--- config.mk ---
export PLATFORM = ihp-sg13g2
export DESIGN_NAME = tft_cmd_sequencer
export DESIGN_NICKNAME = d
export VERILOG_FILES = /design/src/rtl/tft_pkg.sv /design/src/rtl/tft_init_rom.sv /design/src/rtl/tft_cmd_sequencer.sv
export SDC_FILE = /design/constraint.sdc
export NUM_CORES = 1
export LEC_CHECK = 0
export BUFFER_PORTS_ARGS = -buffer_cell sg13g2_buf_2
export CAP_MARGIN = 20
export CORE_AREA = 18 18 162 165
export CTS_BUF_LIST = sg13g2_buf_16
export DETAILED_ROUTE_END_ITERATION = 12
export DIE_AREA = 0 0 180 183
export GPL_TIMING_DRIVEN = 0
export PLACE_DENSITY = 0.65
export SLEW_MARGIN = 30
export SYNTH_ARGS = -nofsm -noshare
export SYNTH_HDL_FRONTEND = slang
export SYNTH_SLANG_ARGS = --single-unit
export TNS_END_PERCENT = 30
--- constraint.sdc ---
create_clock -name spiClk -period 2.16 [get_ports spiClk]
set_input_delay 0.324 -clock spiClk [delete_from_list [all_inputs] [get_ports spiClk]]
set_output_delay 0.324 -clock spiClk [all_outputs]
set_load 0.05 [all_outputs]
--- src/rtl/tft_pkg.sv ---
// ---------------------------------------------------------------------------
// tft_pkg
//   Shared definitions for the TFT command sequencer:
//     - init ROM word kinds ({kind[1:0], payload[7:0]})
//     - panel window opcodes (CASET / PASET / RAMWR)
//     - sequencer state and "who issued this byte" encodings
//     - winWord(): the 11-word window setup sequence as a lookup
// ---------------------------------------------------------------------------
package tft_pkg;

    // Init ROM word kinds
    localparam logic [1:0] KIND_CMD   = 2'b00;
    localparam logic [1:0] KIND_DATA  = 2'b01;
    localparam logic [1:0] KIND_DELAY = 2'b10;
    localparam logic [1:0] KIND_END   = 2'b11;

    // Panel opcodes used for the per-frame window setup
    localparam logic [7:0] OP_CASET = 8'h2A;
    localparam logic [7:0] OP_PASET = 8'h2B;
    localparam logic [7:0] OP_RAMWR = 8'h2C;

    // Number of words in the window setup sequence
    localparam int WIN_WORDS = 11;

    typedef enum logic [2:0] {
        ST_FETCH,
        ST_ISSUE,
        ST_ACK,
        ST_WAIT,
        ST_DELAY,
        ST_WIN,
        ST_PIX_HI,
        ST_PIX_LO
    } state_t;

    // Remembers which phase produced the byte currently in the handshake,
    // so WAIT knows where to continue once the serializer is idle again.
    typedef enum logic [1:0] {
        SRC_INIT,
        SRC_WIN,
        SRC_PIX_HI,
        SRC_PIX_LO
    } src_t;

    // Window setup word idx (0..10) as {dc, byte}. Opcodes go out with dc=0,
    // the column/row start (always 0) and end coordinates with dc=1.
    function automatic logic [8:0] winWord(input logic [3:0]  idx,
                                           input logic [15:0] colEnd,
                                           input logic [15:0] rowEnd);
        logic [8:0] w;
        case (idx)
            4'd0:    w = {1'b0, OP_CASET};
            4'd1:    w = {1'b1, 8'h00};
            4'd2:    w = {1'b1, 8'h00};
            4'd3:    w = {1'b1, colEnd[15:8]};
            4'd4:    w = {1'b1, colEnd[7:0]};
            4'd5:    w = {1'b0, OP_PASET};
            4'd6:    w = {1'b1, 8'h00};
            4'd7:    w = {1'b1, 8'h00};
            4'd8:    w = {1'b1, rowEnd[15:8]};
            4'd9:    w = {1'b1, rowEnd[7:0]};
            default: w = {1'b0, OP_RAMWR};
        endcase
        return w;
    endfunction

endpackage

--- src/rtl/tft_init_rom.sv ---
// ---------------------------------------------------------------------------
// tft_init_rom
//   Combinational panel init script. Each entry is {kind[1:0], payload[7:0]}:
//   CMD / DATA bytes for the serializer, DELAY in units of DELAY_UNIT clocks,
//   and an END marker. Every address past the script reads as END.
// Ports
//   i_addr  in   ROM_AW  script index
//   o_word  out  10      script entry at i_addr
// ---------------------------------------------------------------------------
module tft_init_rom
    import tft_pkg::*;
#(
    parameter int ROM_AW = 6
)(
    input  logic [ROM_AW-1:0] i_addr,
    output logic [9:0]        o_word
);

    // Software reset, sleep out, 16-bit colour, memory access control,
    // display on. Delays give the controller time to settle after reset
    // and sleep-out.
    always_comb begin
        o_word = {KIND_END, 8'h00};
        case (int'(i_addr))
            0:       o_word = {KIND_CMD,   8'h01};
            1:       o_word = {KIND_DELAY, 8'h05};
            2:       o_word = {KIND_CMD,   8'h11};
            3:       o_word = {KIND_DELAY, 8'h0C};
            4:       o_word = {KIND_CMD,   8'h3A};
            5:       o_word = {KIND_DATA,  8'h55};
            6:       o_word = {KIND_CMD,   8'h36};
            7:       o_word = {KIND_DATA,  8'h48};
            8:       o_word = {KIND_CMD,   8'h29};
            9:       o_word = {KIND_DELAY, 8'h01};
            default: o_word = {KIND_END,   8'h00};
        endcase
    end

endmodule

--- src/rtl/tft_cmd_sequencer.sv ---
// ---------------------------------------------------------------------------
// tft_cmd_sequencer
//   Feeds {dc, byte} words to a 9-bit TFT SPI serializer. After reset it
//   plays the init ROM script (commands, data, timed delays), then loops
//   forever: window setup (CASET/PASET/RAMWR) followed by one frame of
//   RGB565 pixels sent as high/low byte pairs.
// Ports
//   spiClk             in   1   clock, everything on the rising edge
//   reset              in   1   asynchronous, active-high
//   spi_idle           in   1   serializer ready for a new word
//   spi_data           out  9   {dc, byte}; dc=0 command, dc=1 data
//   spi_dataAvailable  out  1   one-cycle load strobe to the serializer
//   pix_data           in   16  RGB565 pixel
//   pix_valid          in   1   pixel source has a pixel
//   pix_ready          out  1   one-cycle pixel accept strobe
//   init_done          out  1   init script finished (sticky until reset)
//   frame_start        out  1   pulses with the CASET strobe of each frame
// ---------------------------------------------------------------------------
module tft_cmd_sequencer
    import tft_pkg::*;
#(
    parameter int H_RES      = 240,
    parameter int V_RES      = 320,
    parameter int DELAY_UNIT = 10000,
    parameter int ROM_AW     = 6
)(
    input  logic        spiClk,
    input  logic        reset,
    input  logic        spi_idle,
    output logic [8:0]  spi_data,
    output logic        spi_dataAvailable,
    input  logic [15:0] pix_data,
    input  logic        pix_valid,
    output logic        pix_ready,
    output logic        init_done,
    output logic        frame_start
);

    localparam int                DCW      = 8 + $clog2(DELAY_UNIT + 1);
    localparam logic [16:0]       PIX_LAST = 17'(H_RES * V_RES - 1);
    localparam logic [15:0]       COL_END  = 16'(H_RES - 1);
    localparam logic [15:0]       ROW_END  = 16'(V_RES - 1);
    localparam logic [ROM_AW-1:0] ROM_LAST = {ROM_AW{1'b1}};
    localparam logic [3:0]        WIN_LAST = 4'(WIN_WORDS - 1);

    state_t            r_state,    w_state;
    src_t              r_src,      w_src;
    logic [ROM_AW-1:0] r_romIdx,   w_romIdx;
    logic [DCW-1:0]    r_delayCnt, w_delayCnt;
    logic [3:0]        r_winIdx,   w_winIdx;
    logic [16:0]       r_pixCnt,   w_pixCnt;
    logic [7:0]        r_pixLo,    w_pixLo;
    logic [8:0]        r_spiData,  w_spiData;
    logic              r_initDone, w_initDone;

    logic [9:0]        w_romWord;
    logic [1:0]        w_kind;
    logic [7:0]        w_payload;
    logic [DCW-1:0]    w_delayTotal;
    logic              w_issue;

    tft_init_rom #(
        .ROM_AW (ROM_AW)
    ) u_rom (
        .i_addr (r_romIdx),
        .o_word (w_romWord)
    );

    assign w_kind       = w_romWord[9:8];
    assign w_payload    = w_romWord[7:0];
    assign w_delayTotal = DCW'(w_payload) * DCW'(DELAY_UNIT);

    // The load strobe only fires while the serializer reports idle, so a
    // byte still in flight after a reset is allowed to finish first.
    assign w_issue           = (r_state == ST_ISSUE) && spi_idle;
    assign spi_dataAvailable = w_issue;
    assign spi_data          = r_spiData;
    assign init_done         = r_initDone;
    assign frame_start       = w_issue && (r_src == SRC_WIN) && (r_winIdx == 4'd0);
    assign pix_ready         = (r_state == ST_PIX_HI) && pix_valid && spi_idle;

    // State register and all datapath registers.
    always_ff @(posedge spiClk or posedge reset) begin
        if (reset) begin
            r_state    <= ST_FETCH;
            r_src      <= SRC_INIT;
            r_romIdx   <= '0;
            r_delayCnt <= '0;
            r_winIdx   <= '0;
            r_pixCnt   <= '0;
            r_pixLo    <= '0;
            r_spiData  <= '0;
            r_initDone <= 1'b0;
        end else begin
            r_state    <= w_state;
            r_src      <= w_src;
            r_romIdx   <= w_romIdx;
            r_delayCnt <= w_delayCnt;
            r_winIdx   <= w_winIdx;
            r_pixCnt   <= w_pixCnt;
            r_pixLo    <= w_pixLo;
            r_spiData  <= w_spiData;
            r_initDone <= w_initDone;
        end
    end

    // Next-state logic. Every byte, whatever its origin, is loaded into
    // r_spiData by a one-cycle preparation state (FETCH, WIN, PIX_HI,
    // PIX_LO) and then goes through the shared ISSUE/ACK/WAIT handshake;
    // r_src tells WAIT where to continue afterwards.
    always_comb begin
        w_state    = r_state;
        w_src      = r_src;
        w_romIdx   = r_romIdx;
        w_delayCnt = r_delayCnt;
        w_winIdx   = r_winIdx;
        w_pixCnt   = r_pixCnt;
        w_pixLo    = r_pixLo;
        w_spiData  = r_spiData;
        w_initDone = r_initDone;

        case (r_state)
            ST_FETCH: begin
                // The last ROM address is always treated as END, so a script
                // without a terminator saturates there instead of wrapping.
                if ((w_kind == KIND_END) || (r_romIdx == ROM_LAST)) begin
                    w_initDone = 1'b1;
                    w_winIdx   = 4'd0;
                    w_state    = ST_WIN;
                end else if (w_kind == KIND_DELAY) begin
                    w_romIdx = r_romIdx + ROM_AW'(1);
                    // The FETCH of this entry and the FETCH of the next one
                    // already account for two cycles of the requested wait,
                    // so the counter only covers the remainder.
                    if (w_delayTotal < DCW'(2)) begin
                        w_state = ST_FETCH;
                    end else begin
                        w_delayCnt = w_delayTotal - DCW'(2);
                        w_state    = ST_DELAY;
                    end
                end else begin
                    w_spiData = {(w_kind == KIND_DATA), w_payload};
                    w_romIdx  = r_romIdx + ROM_AW'(1);
                    w_src     = SRC_INIT;
                    w_state   = ST_ISSUE;
                end
            end

            ST_DELAY: begin
                if (r_delayCnt == '0) begin
                    w_state = ST_FETCH;
                end else begin
                    w_delayCnt = r_delayCnt - DCW'(1);
                end
            end

            ST_WIN: begin
                w_spiData = winWord(r_winIdx, COL_END, ROW_END);
                w_src     = SRC_WIN;
                w_state   = ST_ISSUE;
            end

            ST_PIX_HI: begin
                // Only the low byte needs keeping; the high byte goes
                // straight into the output register.
                if (pix_valid && spi_idle) begin
                    w_pixLo   = pix_data[7:0];
                    w_spiData = {1'b1, pix_data[15:8]};
                    w_src     = SRC_PIX_HI;
                    w_state   = ST_ISSUE;
                end
            end

            ST_PIX_LO: begin
                w_spiData = {1'b1, r_pixLo};
                w_src     = SRC_PIX_LO;
                w_state   = ST_ISSUE;
            end

            ST_ISSUE: begin
                if (spi_idle) begin
                    w_state = ST_ACK;
                end
            end

            // The serializer drops idle during this cycle, so it is not
            // looked at here.
            ST_ACK: begin
                w_state = ST_WAIT;
            end

            ST_WAIT: begin
                if (spi_idle) begin
                    case (r_src)
                        SRC_INIT: begin
                            w_state = ST_FETCH;
                        end
                        SRC_WIN: begin
                            if (r_winIdx == WIN_LAST) begin
                                w_winIdx = 4'd0;
                                w_state  = ST_PIX_HI;
                            end else begin
                                w_winIdx = r_winIdx + 4'd1;
                                w_state  = ST_WIN;
                            end
                        end
                        SRC_PIX_HI: begin
                            w_state = ST_PIX_LO;
                        end
                        default: begin
                            if (r_pixCnt == PIX_LAST) begin
                                w_pixCnt = '0;
                                w_winIdx = 4'd0;
                                w_state  = ST_WIN;
                            end else begin
                                w_pixCnt = r_pixCnt + 17'd1;
                                w_state  = ST_PIX_HI;
                            end
                        end
                    endcase
                end
            end

            default: begin
                w_state = ST_FETCH;
            end
        endcase
    end

endmodule

==> impl_metrics.yaml <==
clock_tree:
  htreeDepth: 4
  postCtsResizedCells: 0
  clockRootBuffer: "buf_16"
  clk_pin_slew_ns: 0.02
  cts-hold-fix-buffers: 0
  cts_max_path_buffers: 2
  numCtsBuffers: 17
  cts_setup_buffers: 0
  clk_latency_ns: 0.21
  tritoncts: "built"
  cts_sinks: 72
synth:
  ys.flop_type: "dfrbpq_1"
  synth-seq-cells: 72
  synth_top_area_share_pct: 44.7
  synth_top_area_cell: "dfrbpq_1"
  synth.distinct_cells: 32
  ys_seq_area_share_pct: 44.7
  syn_area_um2: 7900
  netlist_instances: 505
  synth_commonest_cells: "dfrbpq_1, o21ai_1, nor2_1, nand2_1, a21oi_1"
  yosys.cell_count.top_type: "dfrbpq_1"
  synth.top_cells.by_area: "dfrbpq_1, o21ai_1, mux2_1, nor2_1, nand2_1"
  syn-num-nets: 525
  syn_avg_cell_area_um2: 15.6
  ys_warn_count: 1
drt:
  route.detailed.drc: 0
  wire_per_inst_um: 26.1
  totalWireLength_mm: 15.6
  avgViaCountPerCell: 6.55
  antenna_left: 0
  vias: 3908
  drt-initial-drc-count: 237
  drt_first_pass_iters: 4
sta:
  fin_crit_ns: 1.93
  hold_violations: 0
  finClkSkew_ns: 0.00523
  clock.fmax_mhz: 518
  rsz0062_at_grt: "false"
  drv_slew: 0
  min_period_over_period_pct: 89.3
  worst_pin_slew_ns: 0.337
  setup_violations: 0
  slew_headroom_pct: 86.6
  drv_fanout: 1
critical_path:
  path_class: "reg -> out"
  r2r_start: "r_state[0]"
  worstPathArrival_ns: 1.60
  required_ns: 1.84
  crit_path_start_kind: "register"
  critical_path.endpoint_type: "primary output"
  crit_fanout: 8
  cp-startpoint: "r_state[0]"
global_route:
  grt_antenna_before_repair: 0
  grt_overflow_total: 0
  grt_pass1_vias: 3969
  grt_pass1_wl_mm: 25.6
  grt_max_degree: 17
  grt_usage_pct: 6.67
worst_hold_path:
  holdCritStartpoint: "r_romIdx[4]"
  min_path_type: "reg -> reg"
pwr:
  ir_worst_vdd_mv: 18.9
  p_leak_nw: 761
  power.density_nw_per_um2: 668
  total_power_mw: 6.19
placement:
  numPortBuffers: 31
  gp_congestion: 0.520
  placed_area_um2: 8440
  dp_hpwl_mm: 11.9
cells_and_area:
  multi_input_area_um2: 3820
  fillers: 1271
  layout-drive-gt1-share_pct: 13.1
  fin_nets: 611
  fin_area_um2: 9260
  area_growth_pct: 17.2
  diodes: 0
  seq_area_um2: 3530
job:
  drv_cap: 0
floorplanning:
  taps: 0
  die-area_um2: 32900
  pin_count: 33
  fp.coreArea_um2: 20600
  row_count: 38
  die_y_um: 183
  start_util_pct: 38.3
  die-width_um: 180
run_status:
  violations: "fanout limit"
  status: "finished, violations left"
-- layout make-up --
class / instances / share of cell area (%)
clock buffer: 17 / 8.33
buffer: 37 / 4.76
sequential: 72 / 38.1
multi-input combinational: 375 / 41.2
inverter: 21 / 1.23
timing repair buffer: 67 / 5.86
clock inverter: 8 / 0.470
-- sequential cells by signal (all words and copies together) (netlist names), 2 cells and up --
register    cells
r_delayCnt     22
r_pixCnt       17
spi_data        9
r_pixLo         8
r_romIdx        6
r_winIdx        4
r_state         3
r_src           2
-- power breakdown --
part	internal [mW]	switching, mW
clock	1.14	0.475
combinational	0.829	1.16
sequential	2.38	0.193
-- routing by layer --
metal   track usage (%)  share of wire [%]  vias up  wire [µm]
Metal1                -                  -     1988          -
Metal2             17.0                 50     1786       7850
Metal3             10.3                 44      134       6900
Metal4            0.165                5.2        0        809
Metal5                0                  0        -          0
-- cells by family after synthesis --
logic type | Yosys count | share of synthesized area (%)
simple gates | 205 | 23.0
compound gates | 127 | 16.4
flops | 72 | 44.7
buf+inv | 58 | 7.03
mux | 22 | 5.05
xor+xnor | 21 | 3.86
-- placed cells by master (no fill, tap or decap), drive strengths merged, types with 2 or more instances in the layout --
master  netlist  final
a21o         14     14
nor2         48     48
o21ai        57     57
mux2         22     22
xor2          8      8
nand2        47     47
nand2b       12     12
nor3         15     15
nand3        25     25
nand4         8      8
and2         13     13
dfrbpq       72     72
xnor2        13     13
buf          37    121
a22oi         9      9
inv          21     29
nor2b        14     14
or2           3      3
nor4          9      9
and3          6      6
a21oi        39     39
a221oi        8      8
and4          2      2
-- through the flow --
stage / setup TNS, ns / std cells / util, % / hold slack [ns] / worst slack, ns
detailed placement: 0 / 572 / 41.0 / 0.260 / 0.273
CTS: 0 / 597 / 44.9 / 0.268 / 0.241
global route: 0 / 597 / 44.9 / 0.279 / 0.0815
global placement: -11.13 / 536 / 39.7 / 0.259 / -0.163
finish: 0 / 597 / 44.9 / 0.264 / 0.231
floorplan: 0 / 505 / - / 0.249 / 0.374
-- final timing paths --
check                                      end  slack [ns]  cells after the start
worst max-delay path               frame_start        0.23                      8
worst min-delay path               r_romIdx[4]        0.26                      1
worst max register to register   r_delayCnt[5]        0.25                     12
worst min register to register     r_romIdx[4]        0.26                      1
max in group asynchronous           r_pixLo[2]        0.92                      6
min in group asynchronous       r_delayCnt[19]        0.46                      3
-- worst max-delay path, stage by stage (launching register included) --
cell and delay (ns):
dfrbpq_1 0.19, buf_8 0.08, buf_1 0.18, inv_1 0.14, nor2_1 0.24, nand2_1 0.15
nor2_1 0.11, and4_1 0.17, buf_2 0.15
No activity file was read; power rests on OpenSTA's default activity.
